<file path="config.mk">
export PLATFORM = ihp-sg13g2
export DESIGN_NAME = debug_access_sequencer
export DESIGN_NICKNAME = d
export VERILOG_FILES = /design/src/rtl/debug_access_sequencer_pkg.sv /design/src/rtl/debug_access_sequencer_timeout.sv /design/src/rtl/debug_access_sequencer.sv
export SDC_FILE = /design/constraint.sdc
export NUM_CORES = 1
export LEC_CHECK = 0
export BUFFER_PORTS_ARGS = -buffer_cell sg13g2_buf_2
export CAP_MARGIN = 20
export CELL_PAD_IN_SITES_DETAIL_PLACEMENT = 0
export CELL_PAD_IN_SITES_GLOBAL_PLACEMENT = 1
export CORE_AREA = 25 25 208 166
export CTS_CLUSTER_SIZE = 5
export DETAILED_ROUTE_END_ITERATION = 6
export DIE_AREA = 0 0 233 191
export PLACE_DENSITY_LB_ADDON = 0.1
export REMOVE_ABC_BUFFERS = 1
export SYNTH_ARGS = -nofsm -noshare
export SYNTH_HDL_FRONTEND = slang
export SYNTH_SLANG_ARGS = --single-unit
</file>
<file path="constraint.sdc">
create_clock -name clk -period 1.6 [get_ports clk]
set_clock_uncertainty 0.1 [all_clocks]
set_input_delay 0.24 -clock clk [delete_from_list [all_inputs] [get_ports clk]]
set_output_delay 0.24 -clock clk [all_outputs]
set_load 0.02 [all_outputs]
</file>
<file path="src/rtl/debug_access_sequencer_pkg.sv">
// Shared types for the debug access sequencer and the debug/uP interconnect.
// Mode encodings, FSM states, host register offsets and STATUS bit positions.
package debug_pkg;

    typedef enum logic [2:0] {
        MODE_UP          = 3'b000,
        MODE_RD_EXT      = 3'b001,
        MODE_RD_INSTR    = 3'b010,
        MODE_WR_EXT      = 3'b011,
        MODE_WR_INSTR    = 3'b100,
        MODE_RD_PC       = 3'b101,
        MODE_RD_PC_NEXT  = 3'b110
    } dbg_mode_t;

    typedef enum logic [2:0] {
        ST_IDLE    = 3'd0,
        ST_ISSUE   = 3'd1,
        ST_WAIT    = 3'd2,
        ST_CAPTURE = 3'd3,
        ST_RELEASE = 3'd4
    } dbg_state_t;

    localparam logic [1:0] REG_CMD   = 2'd0;
    localparam logic [1:0] REG_ADDR  = 2'd1;
    localparam logic [1:0] REG_WDATA = 2'd2;
    localparam logic [1:0] REG_RDATA = 2'd3;

    localparam int STS_BUSY        = 0;
    localparam int STS_ERR_OP      = 1;
    localparam int STS_ERR_BUSY    = 2;
    localparam int STS_ERR_TIMEOUT = 3;
    localparam int STS_OP_LSB      = 4;

    function automatic logic op_valid(input logic [2:0] op);
        return (op != 3'b000) && (op != 3'b111);
    endfunction

    function automatic logic op_is_pc(input dbg_mode_t op);
        return (op == MODE_RD_PC) || (op == MODE_RD_PC_NEXT);
    endfunction

    function automatic logic op_is_read(input dbg_mode_t op);
        return (op == MODE_RD_EXT) || (op == MODE_RD_INSTR) || op_is_pc(op);
    endfunction

endpackage

</file>
<file path="src/rtl/debug_access_sequencer_timeout.sv">
// WAIT-state watchdog for the debug access sequencer; built only with DBG_TIMEOUT_EN.
// expired_o fires on the LIMIT-th consecutive enabled cycle.
`ifdef DBG_TIMEOUT_EN
module dbg_timeout_counter #(
    parameter int LIMIT = 1024
) (
    input  logic clk,
    input  logic reset,
    input  logic clear_i,
    input  logic enable_i,
    output logic expired_o
);
    localparam int CW = $clog2(LIMIT + 1);

    logic [CW-1:0] cnt_q, cnt_d;

    always_comb begin
        cnt_d = cnt_q;
        if (clear_i)       cnt_d = '0;
        else if (enable_i) cnt_d = cnt_q + 1'b1;
    end

    always_ff @(posedge clk) begin
        if (reset) cnt_q <= '0;
        else       cnt_q <= cnt_d;
    end

    assign expired_o = enable_i && (cnt_q == CW'(LIMIT - 1));
endmodule
`endif

</file>
<file path="src/rtl/debug_access_sequencer.sv">
// Avalon-MM debug host port that sequences one debug/uP interconnect access per CMD write.
// Optional WAIT timeout enabled by defining DBG_TIMEOUT_EN.
module debug_access_sequencer
    import debug_pkg::*;
#(
    parameter int DW             = 32,
    parameter int TIMEOUT_CYCLES = 1024
) (
    input  logic          clk,
    input  logic          reset,
    input  logic [1:0]    avs_address,
    input  logic          avs_read,
    input  logic          avs_write,
    input  logic [DW-1:0] avs_writedata,
    output logic [DW-1:0] avs_readdata,
    output dbg_mode_t     mode,
    output logic [DW-1:0] debugAddress,
    output logic [DW-1:0] DEBUGWrite,
    output logic          chipselect_debug,
    input  logic [DW-1:0] dataReadDebug,
    input  logic          doneExt,
    input  logic          doneInstr,
    output logic          busy
);
    dbg_state_t    state_q, state_d;
    dbg_mode_t     op_q, op_d;
    logic [DW-1:0] addr_q, addr_d, wdata_q, wdata_d, rdata_q, rdata_d;
    logic          err_op_q, err_op_d, err_busy_q, err_busy_d, err_to_q, err_to_d;
    logic          seq_busy, target_done, timed_out;
    logic [DW-1:0] status;

    assign seq_busy = (state_q != ST_IDLE);

    always_comb begin
        unique case (op_q)
            MODE_RD_EXT, MODE_WR_EXT:     target_done = doneExt;
            MODE_RD_INSTR, MODE_WR_INSTR: target_done = doneInstr;
            default:                      target_done = 1'b0;
        endcase
    end

`ifdef DBG_TIMEOUT_EN
    dbg_timeout_counter #(.LIMIT(TIMEOUT_CYCLES)) u_timeout (
        .clk       (clk),
        .reset     (reset),
        .clear_i   (state_q != ST_WAIT),
        .enable_i  (state_q == ST_WAIT),
        .expired_o (timed_out)
    );
`else
    assign timed_out = 1'b0;
`endif

    always_comb begin
        state_d    = state_q;
        op_d       = op_q;
        addr_d     = addr_q;
        wdata_d    = wdata_q;
        rdata_d    = rdata_q;
        err_op_d   = err_op_q;
        err_busy_d = err_busy_q;
        err_to_d   = err_to_q;

        // Host side: anything but an RDATA write is refused while a sequence runs.
        if (avs_write && avs_address != REG_RDATA) begin
            if (seq_busy) begin
                err_busy_d = 1'b1;
            end else if (avs_address == REG_CMD) begin
                if (op_valid(avs_writedata[2:0])) begin
                    op_d       = dbg_mode_t'(avs_writedata[2:0]);
                    err_op_d   = 1'b0;
                    err_busy_d = 1'b0;
                    err_to_d   = 1'b0;
                    state_d    = ST_ISSUE;
                end else begin
                    err_op_d = 1'b1;
                end
            end else if (avs_address == REG_ADDR) begin
                addr_d = avs_writedata;
            end else begin
                wdata_d = avs_writedata;
            end
        end

        unique case (state_q)
            ST_ISSUE:   state_d = (op_is_pc(op_q) || target_done) ? ST_CAPTURE : ST_WAIT;
            ST_WAIT: begin
                if (target_done) begin
                    state_d = ST_CAPTURE;
                end else if (timed_out) begin
                    err_to_d = 1'b1;
                    state_d  = ST_RELEASE;
                end
            end
            ST_CAPTURE: begin
                if (op_is_read(op_q)) rdata_d = dataReadDebug;
                state_d = ST_RELEASE;
            end
            ST_RELEASE: state_d = ST_IDLE;
            default:    ;
        endcase
    end

    always_ff @(posedge clk) begin
        if (reset) begin
            state_q    <= ST_IDLE;
            op_q       <= MODE_UP;
            addr_q     <= '0;
            wdata_q    <= '0;
            rdata_q    <= '0;
            err_op_q   <= 1'b0;
            err_busy_q <= 1'b0;
            err_to_q   <= 1'b0;
        end else begin
            state_q    <= state_d;
            op_q       <= op_d;
            addr_q     <= addr_d;
            wdata_q    <= wdata_d;
            rdata_q    <= rdata_d;
            err_op_q   <= err_op_d;
            err_busy_q <= err_busy_d;
            err_to_q   <= err_to_d;
        end
    end

    always_comb begin
        status                                 = '0;
        status[STS_BUSY]                       = seq_busy;
        status[STS_ERR_OP]                     = err_op_q;
        status[STS_ERR_BUSY]                   = err_busy_q;
        status[STS_ERR_TIMEOUT]                = err_to_q;
        status[STS_OP_LSB+2:STS_OP_LSB]        = op_q;
    end

    always_comb begin
        avs_readdata = '0;
        if (avs_read) begin
            unique case (avs_address)
                REG_CMD:   avs_readdata = status;
                REG_ADDR:  avs_readdata = addr_q;
                REG_WDATA: avs_readdata = wdata_q;
                default:   avs_readdata = rdata_q;
            endcase
        end
    end

    assign mode = (state_q == ST_ISSUE || state_q == ST_WAIT || state_q == ST_CAPTURE)
                  ? op_q : MODE_UP;
    assign chipselect_debug = (state_q == ST_ISSUE);
    assign busy             = seq_busy;
    assign debugAddress     = addr_q;
    assign DEBUGWrite       = wdata_q;
endmodule
</file>
; Word-level counts from Yosys, hierarchy flattened
; Index checks and enable logic that the tools add are counted.
[word_totals]
output_inout_bits = 101
elab_cells = 60
regBits = 104
in_bits = 72
[op_classes]
eq_ne = 14
reduce_logical = 21
n_mux = 15
n_bitwise = 3
[ops]
columns = op, count
row1 = $pmux 32 s3, 1
row2 = $mux 32, 1
row3 = $mux 3, 6
row4 = $eq 3x2->1 const B, 4
row5 = $eq 3x3->1 const B, 4
row6 = $pmux 3 s4, 1
row7 = $reduce_and 4->1, 3
row8 = $eq 3x1->1 const B, 2
row9 = $logic_or 1x1->1, 6
row10 = $reduce_and 3->1, 2
row11 = $reduce_bool 3->1, 2
row12 = $mux 1, 5
row13 = $reduce_bool 2->1, 2
row14 = $reduce_or 2->1, 2
row15 = $ne 3x3->1 const B, 1
row16 = $not 1->1, 3
row17 = $eq 2x1->1 const B, 1
row18 = $eq 2x2->1 const B, 1
row19 = $logic_and 1x1->1, 2
row20 = $logic_not 2->1, 1
row21 = $ne 2x2->1 const B, 1
row22 = $pmux 1 s2, 1
row23 = $reduce_and 2->1, 1

; Depth between registers and ports, before layout
; Gate-level depths: netlist (run 1).
[logic_depth]
depth_word = 8
depth_mapped = 8
ltp_nobuf = 5

; Worst setup path before layout (run 1)
; Ideal clock, no wire load.
[synth_path]
kind = flip-flop to output port
startpoint = reg state_q[2]
endpoint = out avs_readdata[0]
t_required_ps = 1260
n_path_buf = 1
slack_ps = 362
arrival_ps = 898
stages_incl_launch_ff = 6
path_cell_list = dfrbpq_1 -> buf_16 -> nor3_2 -> inv_1 -> mux4_1 -> and2_1
[synth_between]
elab_chain_cells = 3
[synth_rtl]
columns = item, line
row1 = "start, declared", debug_access_sequencer.sv:25  ; dbg_state_t state_q, state_d;
row2 = "start signal, assigned", debug_access_sequencer.sv:115  ; state_q <= state_d;
row3 = $reduce_bool 3->1, debug_access_sequencer.sv:32  ; assign seq_busy = (state_q != ST_IDLE);
row4 = named net busy, debug_access_sequencer.sv:23  ; output logic busy
row5 = $pmux 32 s3, debug_access_sequencer.sv:138  ; unique case (avs_address)
row6 = $mux 32, debug_access_sequencer.sv:137  ; if (avs_read) begin
row7 = "end, declared", debug_access_sequencer.sv:15  ; output logic [DW-1:0] avs_readdata,
; The timed path passes the listed nets, and every way through them passes these cells.

; Worst setup path in the final report (run 1)
[layout_path]
startpoint = reg state_q[0]
endpoint = reg addr_q[20], in the netlist debugAddress[20]
[layout_between]
elab_chain_cells = 3
[layout_rtl]
columns = item, line
row1 = $reduce_bool 3->1, debug_access_sequencer.sv:32
row2 = $not 1->1 (no source line), -
row3 = $reduce_and 4->1 (no source line), -
row4 = "end signal, assigned", debug_access_sequencer.sv:117  ; addr_q <= addr_d;
row5 = "end, declared", debug_access_sequencer.sv:27  ; logic [DW-1:0] addr_q, addr_d, wdata_q, wdata_d, rdata_q, rdata_d;
; Every way passes these cells.
; A chain may end at the register's enable or synchronous reset.

==> results.md, run 1 <==
* Run status: finished with violations
* Failing checks: fanout limit
* Buf/Inv on CP at 3
* CP delay by family, top: simple AND/OR/NAND/NOR gates
* Pwr dens at 453 nW/µm²
* Tapcell count at 0
* Slew margin rel. at 88.5%
* Pre-CTS setup slack at 0.141 ns
* Internal power at 5380 µW
* Worst-case hold slack at 0.0179 ns
* Ant diodes at 0
* Wire length of the first global-routing pass at 40.7 mm
* Top_reg_cell synth: dfrbpq_1
* LEAKAGE at 0.748 µW
* Crit end category: flip-flop
* HP Class: input pin to flip-flop
* Final setup viols at 0
* Initial DRC count at 243
* Post-synth cell types at 30
* Reg-to-reg setup timing slack at 0.16 ns
* Top-area cell type share of the netlist area at 48.0%
* Cell chain of the critical path: nor3_2 > buf_1 > nand3_1 > buf_4 > buf_1 > nand2_1 > a21oi_2
* Input/output buffers at 172
* RSZ-0062 raised after global routing: false
* Net Sw Frac at 17.1%
* CP max FO at 7
* Simple-Gate Fraction of Synth Area at 21.1%
* Non-filler cells, final at 964
* Synthesized instance count at 594
* Vias in the first global route at 5490
* Placed cell areas at 12800 µm²
* Top-count cell post-synth: nand2_1
* Initial antenna violation count at 0
* Synthesis-stage register bit count at 104
* Setup CP Type: flip-flop to flip-flop
* CTS tree: done
* Post-route ant nets at 0
* Critical path required time at 1.68 ns
* Clock transition at the registers of the reported paths at 0.03 ns
* P_sw at 1110 µW
* Syn_area_per_cell at 17.9 µm²
* CTS sink count at 104
* Skew-Pair Late Insertion Delay at 0.30 ns
* IO Pins at 173
* Longest Clk Path Bufs at 2
* Vias after detailed routing at 5060
* FMAX at 0.693 GHz
* Worst VDD drop at 0.0131 V
* WP data arrival at 1.52 ns
* GP Congestion at 0.579
* Final period utilization at 90.2%
* Top cells by area, synth: dfrbpq_1, nand2_1, a21oi_2
* Die X at 233 µm
* Critical Path Slowest Stage Cell: nand3_1
* Core area at 24800 µm²
* WL/cell at 28.8 µm
* Most frequent cells after synthesis: nand2_1, dfrbpq_1, a21oi_2, nand2_2, a21oi_1
* Xor/xnor share of the synthesized area at 0.274%
* Clk pwr share at 35.2%
* Compound-Gate Fraction of Synth Area at 14.8%
* Vias/cell at 5.25
* Yosys Warn Count at 1
* Largest net degree at the start of global routing at 17
* First-pass DRT Iterations at 4
* CTS Buf Count at 17
* Gr usage total at 8.21%
* Seq pwr share at 55.8%
* Overflow after GRT at 0
* DP Wirelength at 22.7 mm
* Total number of H-tree levels at 4
* Area Growth Syn to Fin at 35.3%
* Largest family of logic cells by synthesized area: simple AND/OR/NAND/NOR gates
* Combinational power share at 9.0%
* Initial Util at 42.7%
* Register area share after synthesis at 48.0%
* Max-Cap Viols at 0
* Final Max Slew Viols at 0
* CTS Root Buffer Type: buf_8
* Placed Cells at 893
* Final #Nets at 1030
* Hold Fails Final Rpt at 0
* Post-synth top area cell: dfrbpq_1
* Final WS setup at 0.157 ns
* Mapped Area at 10600 µm²
* Min cycle time layout at 1.44 ns
* Number of core rows at 36
* Max-fanout violation count at 1
* PnR Total Power at 6500 µW
* Share of cells above drive strength 1 at 35.5%
* Startpoint Class: flip-flop
* Die area at 44500 µm²
* Detailed-route DRC error count at 0
* Mux share of post-synthesis cell area at 7.11%
* Post-Layout Inst Area at 14400 µm²
* Most frequent CP cell: buf_1
* Final WL at 27.8 mm
* Chip Height at 191 µm
* Worst-Margin Slew at 0.289 ns
* Max incr delay on CP at 0.24 ns
-- power by group through the flow --
stage	logic, µW	registers (µW)	clock network, µW
global route	632	3630	2420
detailed placement	514	3660	0
floorplan	193	3680	0
finish	582	3630	2290
CTS	566	3630	2340
global placement	506	3660	0
-- state kept, by name, indices dropped and copies added, names as in the netlist --
register and flops:
err_op_q 1, rdata_q 32, DEBUGWrite 32, op_q 3, debugAddress 32, err_busy_q 1
state_q 3
-- layer usage --
metal,track usage [%],vias up,wire [µm]
Metal2,19.8,2284,14600
Metal1,-,2706,-
Metal5,0,-,43
Metal4,0.0788,6,415
Metal3,13.6,64,12700
-- kinds of logic (layout without fill, tap and decap cells) --
kind of cell | Yosys count | in the layout
multiplexers | 35 | 35
other | 1 | 104
AO/OA/AOI/OAI | 131 | 131
flip-flops | 104 | 104
buffers and inverters | 62 | 329
AND/OR/NAND/NOR | 259 | 259
XOR/XNOR | 2 | 2
-- layout make-up --
class                           count  area, µm²
Multi-Input combinational cell    427       4590
Clock buffer                       17        749
Fill cell                        1351      10500
Sequential cell                   104       5090
Timing Repair Buffer              297       3080
Inverter                            7       39.9
Tie cell                          104        755
Clock inverter                      8       43.5
-- tightest hold or removal path: stages --
cell and delay, ns:
buf_2 0.06, nand2_1 0.03, a21oi_1 0.05
-- worst paths after layout --
check	start	depth (start not counted)	to
setup / recovery	state_q[0]$_SDFF_PP0_	7	debugAddress[20]$_SDFFE_PP0P_
hold / removal	dataReadDebug[2]	3	rdata_q[2]$_SDFFE_PP0P_
setup reg to reg	state_q[0]$_SDFF_PP0_	7	debugAddress[20]$_SDFFE_PP0P_
hold reg to reg	rdata_q[30]$_SDFFE_PP0P_	2	rdata_q[30]$_SDFFE_PP0P_
-- layout by cell type (no fill, tap or decap), drive strengths merged --
master / instances
nor3: 6
mux4: 6
nand3: 6
and3: 3
and2: 8
dlygate4sd3: 45
nand2: 194
a22oi: 27
inv: 15
mux2: 29
a21oi: 99
o21ai: 4
nor2: 5
xnor2: 1
buf: 269
dfrbpq: 104
xor2: 1
nor2b: 34
a221oi: 1
or3: 1
nor4: 1
nand4: 1
tiehi: 104
-- through the flow --
| step | TNS (ns) | util [%] |
|---|---|---|
| after floorplan | -16.39 | - |
| after global placement | 0 | 51.6 |
| after detailed placement | 0 | 51.6 |
| after CTS | 0 | 57.0 |
| after global routing | 0 | 57.8 |
| final | 0 | 57.8 |
-- repair_timing --
action | CTS | global route
hold buffers | 33 | 12
setup buffers | 1 | 0
setup endpoints to repair | 1 | 1
resized for setup | 0 | 1
hold endpoints to repair | 39 | 17
pin swaps | 1 | 0
Note: power is estimated with default switching activity, not from simulation.
==> run 2: changes to the inputs <==
--- a/config.mk
+++ b/config.mk
@@ -9,10 +9,10 @@
 export CAP_MARGIN = 20
 export CELL_PAD_IN_SITES_DETAIL_PLACEMENT = 0
 export CELL_PAD_IN_SITES_GLOBAL_PLACEMENT = 1
-export CORE_AREA = 25 25 208 166
+export CORE_AREA = 25 25 178 181
 export CTS_CLUSTER_SIZE = 5
 export DETAILED_ROUTE_END_ITERATION = 6
-export DIE_AREA = 0 0 233 191
+export DIE_AREA = 0 0 203 206
 export PLACE_DENSITY_LB_ADDON = 0.1
 export REMOVE_ABC_BUFFERS = 1
 export SYNTH_ARGS = -nofsm -noshare
==> constraint.sdc (replaced) <==
create_clock -name clk -period 1.7 [get_ports clk]
set_clock_uncertainty 0.1 [all_clocks]
set_input_delay 0.255 -clock clk [delete_from_list [all_inputs] [get_ports clk]]
set_output_delay 0.255 -clock clk [all_outputs]
set_load 0.02 [all_outputs]
==> results.md, run 2 (synthesis results as in run 1) <==
* Run status: finished with violations (unchanged)
* Failing checks: fanout limit (unchanged)
* Skew-Pair Late Insertion Delay at 0.30 ns (about the same)
* Startpoint Class: input pin (was flip-flop)
* Final setup viols at 0 (unchanged)
* Die area at 41800 µm² (was 44500 µm²)
* Commonest non-fill, non-tap cells in the layout: buf_2, nand2_1, dfrbpq_1, tiehi (unchanged)
* Crit end category: output port (was flip-flop)
* PnR Total Power at 6030 µW (was 6500 µW)
* CTS sink count at 104 (unchanged)
* Seq pwr share at 56.5% (was 55.8%)
* Number of core rows at 40 (was 36)
* Worst Hold Launch: dataReadDebug[10] (was dataReadDebug[2])
* Max-Cap Viols at 0 (unchanged)
* Post_cts resized at 0 (unchanged)
* Setup CP Type: input pin to output port (was flip-flop to flip-flop)
* Post-Route Setup TNS at 0 ns (unchanged)
* Worst-Margin Slew at 0.395 ns (was 0.289 ns)
* Min cycle time layout at 1.55 ns
* Ant diodes at 0 (unchanged)
* Pwr dens at 448 nW/µm² (was 453 nW/µm²)
* Placed cell areas at 12700 µm² (was 12800 µm²)
* Vias after detailed routing at 4883 (was 5060)
* Slew margin rel. at 84.2% (was 88.5%)
* Most common cell after layout, fill and taps aside: buf_2 (unchanged)
* Clock transition at the registers of the reported paths at 0.03 ns (about the same)
* GP Congestion at 0.564 (was 0.579)
* WL/cell at 29.3 µm (was 28.8 µm)
* Non-filler cells, final at 916 (was 964)
* Final WS setup at 0.152 ns (was 0.157 ns)
* Critical Path Slowest Stage Cell: buf_1 (was nand3_1)
* Die X at 203 µm (was 233 µm)
* Final WL at 26.8 mm (was 27.8 mm)
* Final period utilization at 91.1%
* Max-fanout violation count at 1 (unchanged)
* Initial DRC count at 225 (was 243)
* Placed Cells at 889 (was 893)
* LEAKAGE at 0.668 µW (was 0.748 µW)
* Most frequent CP cell: buf_2 (was buf_1)
* Final #Nets at 982 (was 1030)
* Initial Util at 46.1% (was 42.7%)
* Worst r2r path cells at 6 (was 7)
* Vias in the first global route at 5268 (was 5490)
* Post-route ant nets at 0 (unchanged)
* Vias/cell at 5.33 (was 5.25)
* Combinational power share at 7.7% (was 9.0%)
* IO Pins at 173 (unchanged)
* Pre-CTS setup slack at 0.125 ns (was 0.141 ns)
* Reg2reg end: debugAddress[23]$_SDFFE_PP0P_ (was debugAddress[20]$_SDFFE_PP0P_)
* Worst hold stages at 3 (unchanged)
* Share of cells above drive strength 1 at 36.6% (was 35.5%)
* Max incr delay on CP at 0.19 ns (was 0.24 ns)
* Hold Fails Final Rpt at 0 (unchanged)
* Critical path required time at 1.34 ns (was 1.68 ns)
* Initial antenna violation count at 0 (unchanged)
* Chip Height at 206 µm (was 191 µm)
* Hold Crit Endpoint: rdata_q[10]$_SDFFE_PP0P_ (was rdata_q[2]$_SDFFE_PP0P_)
* DP Wirelength at 22.2 mm (was 22.7 mm)
* Worst VDD drop at 0.00662 V (was 0.0131 V)
* FMAX at 0.646 GHz
* Core area at 23000 µm² (was 24800 µm²)
* HP Class: input pin to flip-flop (unchanged)
* CTS tree: done (unchanged)
* Clk pwr share at 35.7% (was 35.2%)
* Gr usage total at 8.53% (was 8.21%)
* Fillers at 1286 (was 1351)
* CTS Root Buffer Type: buf_8 (unchanged)
* RR Startpoint: state_q[0]$_SDFF_PP0_ (unchanged)
* Post-Layout Inst Area at 13500 µm² (was 14400 µm²)
* P_sw at 1030 µW (was 1110 µW)
* Reg-to-reg setup timing slack at 0.19 ns (was 0.16 ns)
* Area Growth Syn to Fin at 27.0% (was 35.3%)
* CP max FO at 8 (was 7)
* Input/output buffers at 172 (unchanged)
* Net Sw Frac at 17.1% (about the same)
* First-pass DRT Iterations at 4 (unchanged)
* Detailed-route DRC error count at 0 (unchanged)
* Final Max Slew Viols at 0 (unchanged)
* Tapcell count at 0 (unchanged)
* RSZ-0062 raised after global routing: false (unchanged)
* CP delay by family, top: buffers and inverters (was simple AND/OR/NAND/NOR gates)
* Largest net degree at the start of global routing at 17 (unchanged)
* Total number of H-tree levels at 4 (unchanged)
* Cell chain of the critical path: buf_2 > nor2b_1 > buf_1 > buf_2 > a22oi_1 > nor2b_1 > buf_2 (was nor3_2 > buf_1 > nand3_1 > buf_4 > buf_1 > nand2_1 > a21oi_2)
* Buf/Inv on CP at 4 (was 3)
* WP data arrival at 1.19 ns (was 1.52 ns)
* Longest Clk Path Bufs at 2 (unchanged)
* Overflow after GRT at 0 (unchanged)
* Internal power at 5000 µW (was 5380 µW)
* CTS Buf Count at 17 (unchanged)
* Wire length of the first global-routing pass at 39.5 mm (was 40.7 mm)
## run 2: changes by cell type in the layout (fill, tap and decap cells not counted), sizes merged
cell / previous run / this run
dlygate4sd3: 45 / 0
buf: 269 / 266
## run 2: worst max-delay path by stage
stage,slack (ns),end,depth (start not counted),startpoint
floorplan,-0.43,DEBUGWrite[0]$_SDFFE_PP0P_,4,avs_address[1]
global placement,0.15,avs_readdata[8],7,avs_address[1]
detailed placement,0.12,avs_readdata[18],7,avs_address[1]
CTS,0.06,avs_readdata[0],5,state_q[0]$_SDFF_PP0_
global route,0.05,avs_readdata[19],7,avs_address[1]
finish,0.15,avs_readdata[8],7,avs_address[1]
## run 2: metal layers
metal | track usage [%] | wire (µm) | share of wire, % | vias to the layer above
Metal1 | - | - | - | 2612
Metal2 | 20.5 | 14000 | 52 | 2216
Metal3 | 14.3 | 12600 | 47 | 55
Metal4 | 0 | 206 | 0.77 | 0
Metal5 | 0 | 0 | 0 | -
## run 2: stage by stage
step / hold slack [ns] / utilization, %
after floorplan: 0.171 / -
after global placement: 0.187 / 55.1
after detailed placement: 0.188 / 55.1
after CTS: 0.00744 / 58.5
after global routing: 0.000281 / 58.6
final: 0.0170 / 58.6
## run 2: final cells by class
type,instances,area (µm²),area share [%]
Clock inverter,8,43.5,0.323
Clock buffer,17,749,5.56
Inverter,7,38.1,0.283
Tie cell,104,755,5.60
Sequential cell,104,5090,37.8
Timing Repair Buffer,249,2200,16.4
Multi-Input combinational cell,427,4590,34.1
## run 2: tightest hold or removal path, cell delays in order
cell     delay, ns
buf_2         0.06
nand2_1       0.03
a21oi_1       0.05
## run 2: what timing repair did
item | CTS | global route
setup endpoints to repair | 0 | 1
setup buffers | 0 | 2
hold buffers | 0 | 0
## run 2: power by group through the flow
stage / Sequential (µW) / Clock [µW] / Combinational [µW]
3_5_place_dp: 3440 / 0 / 464
4_1_cts: 3410 / 2190 / 466
3_3_place_gp: 3440 / 0 / 459
2_1_floorplan: 3460 / 0 / 182
6_report: 3410 / 2160 / 466
5_1_grt: 3420 / 2280 / 508
==> run 3: changes to the inputs <==
--- a/config.mk
+++ b/config.mk
@@ -13,7 +13,8 @@
 export CTS_CLUSTER_SIZE = 5
 export DETAILED_ROUTE_END_ITERATION = 6
 export DIE_AREA = 0 0 203 206
-export PLACE_DENSITY_LB_ADDON = 0.1
+export MAX_ROUTING_LAYER = Metal4
+export PLACE_DENSITY = 0.95
 export REMOVE_ABC_BUFFERS = 1
 export SYNTH_ARGS = -nofsm -noshare
 export SYNTH_HDL_FRONTEND = slang
==> results.md, run 3 (synthesis results as in run 1) <==
* Cell chain of the critical path: buf_2 > nor2b_1 > buf_2 > buf_1 > a22oi_1 > nor2b_1 > buf_2 (was buf_2 > nor2b_1 > buf_1 > buf_2 > a22oi_1 > nor2b_1 > buf_2)
* Gr usage total at 11.4% (was 8.53%)
* Most frequent CP cell: buf_2 (unchanged)
* CTS Root Buffer Type: buf_8 (unchanged)
* Final WL at 26.2 mm (was 26.8 mm)
* Initial antenna violation count at 0 (unchanged)
* Share of cells above drive strength 1 at 37.0% (was 36.6%)
* Initial Util at 46.1% (unchanged)
* WP data arrival at 1.21 ns (was 1.19 ns)
* Vias/cell at 5.31 (was 5.33)
* Ant diodes at 0 (unchanged)
* Max-fanout violation count at 1 (unchanged)
* CTS tree: done (unchanged)
* CP max FO at 8 (unchanged)
* RSZ-0062 raised after global routing: false (unchanged)
* Critical Path Slowest Stage Cell: buf_1 (unchanged)
* CTS sink count at 104 (unchanged)
* Crit end category: output port (unchanged)
* FMAX at 0.639 GHz (was 0.646 GHz)
* Input/output buffers at 172 (unchanged)
* WL/cell at 28.6 µm (was 29.3 µm)
* Tapcell count at 0 (unchanged)
* Final period utilization at 92.0% (was 91.1%)
* Hold Fails Final Rpt at 0 (unchanged)
* Number of core rows at 40 (unchanged)
* Final setup viols at 0 (unchanged)
* Internal power at 5010 µW (was 5000 µW)
* Largest net degree at the start of global routing at 17 (unchanged)
* Clk pwr share at 35.6% (was 35.7%)
* Overflow after GRT at 0 (unchanged)
* CTS Buf Count at 17 (unchanged)
* Wire length of the first global-routing pass at 38.5 mm (was 39.5 mm)
* Seq pwr share at 56.5% (about the same)
* Chip Height at 206 µm (unchanged)
* Skew-Pair Late Insertion Delay at 0.29 ns (was 0.30 ns)
* Post_cts resized at 0 (unchanged)
* Placed cell areas at 12800 µm² (was 12700 µm²)
* DP Wirelength at 21.5 mm (was 22.2 mm)
* P_sw at 1030 µW (about the same)
* Startpoint Class: input pin (unchanged)
* Die area at 41800 µm² (unchanged)
* Die X at 203 µm (unchanged)
* Slew margin rel. at 86.2% (was 84.2%)
* Worst VDD drop at 0.00445 V (was 0.00662 V)
* Clock transition at the registers of the reported paths at 0.03 ns (about the same)
* Max-Cap Viols at 0 (unchanged)
* Net Sw Frac at 17.1% (about the same)
* First-pass DRT Iterations at 4 (unchanged)
* Min cycle time layout at 1.56 ns (was 1.55 ns)
* Longest Clk Path Bufs at 2 (unchanged)
* Post-Layout Inst Area at 13600 µm² (was 13500 µm²)
* Post-Route Setup TNS at 0 ns (unchanged)
* Worst-case hold slack at 0.0280 ns (was 0.0170 ns)
* Post-route ant nets at 0 (unchanged)
* Vias in the first global route at 5179 (was 5268)
* Vias after detailed routing at 4865 (was 4883)
* GP Congestion at 0.714 (was 0.564)
* Failing checks: fanout limit (unchanged)
* Max incr delay on CP at 0.23 ns (was 0.19 ns)
* Final #Nets at 983 (was 982)
* LEAKAGE at 0.661 µW (was 0.668 µW)
* Worst-Margin Slew at 0.346 ns (was 0.395 ns)
* Critical path required time at 1.34 ns (about the same)
* IO Pins at 173 (unchanged)
* Total number of H-tree levels at 4 (unchanged)
* Setup CP Type: input pin to output port (unchanged)
* Pwr dens at 445 nW/µm² (was 448 nW/µm²)
* Detailed-route DRC error count at 0 (unchanged)
* Reg-to-reg setup timing slack at 0.20 ns (was 0.19 ns)
* Most common cell after layout, fill and taps aside: buf_2 (unchanged)
* Commonest non-fill, non-tap cells in the layout: buf_2, nand2_1, dfrbpq_1, tiehi (unchanged)
* Run status: finished with violations (unchanged)
* Area Growth Syn to Fin at 27.8% (was 27.0%)
* Initial DRC count at 221 (was 225)
* Core area at 23000 µm² (unchanged)
* Final Max Slew Viols at 0 (unchanged)
* Combinational power share at 7.9% (was 7.7%)
* HP Class: input pin to flip-flop (unchanged)
[run 3: cell types whose count changed in the layout (fill, tap and decap cells not counted)]
cell   change
buf_8      +5
buf_1      -3
buf_4      -1
[run 3: area by class of cell]
type / count / area, µm²
clock buffer: 17 / 749
fill: 1295 / 9450
inverter: 7 / 38.1
clock inverter: 8 / 43.5
sequential: 104 / 5090
multi-input combinational: 427 / 4590
tie: 104 / 755
timing repair buffer: 250 / 2290
[run 3: power groups by stage]
stage | clock network (µW) | logic, µW | registers (µW)
2_1_floorplan | 0 | 182 | 3460
3_3_place_gp | 0 | 468 | 3440
3_5_place_dp | 0 | 472 | 3440
4_1_cts | 2190 | 474 | 3410
5_1_grt | 2270 | 513 | 3420
6_report | 2150 | 475 | 3410
[run 3: through the flow]
stage                     util (%)  cells  power (µW)  worst slack (ns)
final                         58.9    917        6040             0.135
after detailed placement      55.4    891        3920             0.137
after CTS                     58.9    917        6070             0.132
after global placement        55.4    891        3910             0.127
after floorplan                  -    642        3640            -0.429
after global routing          58.9    917        6200            0.0421
[run 3: what timing repair did]
| action | CTS | global route |
|---|---|---|
| hold buffers | 0 | 0 |
| hold endpoints to repair | 0 | 0 |
| endpoints found under the setup margin | 1 | 0 |
| setup buffers | 1 | 0 |
[run 3: critical path: cells and delay by family]
kind                   cells  cell delay [ns]
buffers and inverters      4             0.61
AND/OR/NAND/NOR            2             0.22
AO/OA/AOI/OAI              1             0.12
[run 3: final timing paths]
kind	startpoint	end	depth (start not counted)
worst max register to register	state_q[0]$_SDFF_PP0_	DEBUGWrite[13]$_SDFFE_PP0P_	6
worst min-delay path	dataReadDebug[25]	rdata_q[25]$_SDFFE_PP0P_	3
worst min register to register	rdata_q[3]$_SDFFE_PP0P_	rdata_q[3]$_SDFFE_PP0P_	2
worst max-delay path	avs_address[1]	avs_readdata[17]	7
[run 3: routing by layer]
layer   track usage [%]  vias up  wire length [µm]
Metal1                -     2603                 -
Metal2             20.5     2217             14300
Metal3             13.2       45             11800
Metal4                0        0               205
Metal5                -        -                 0
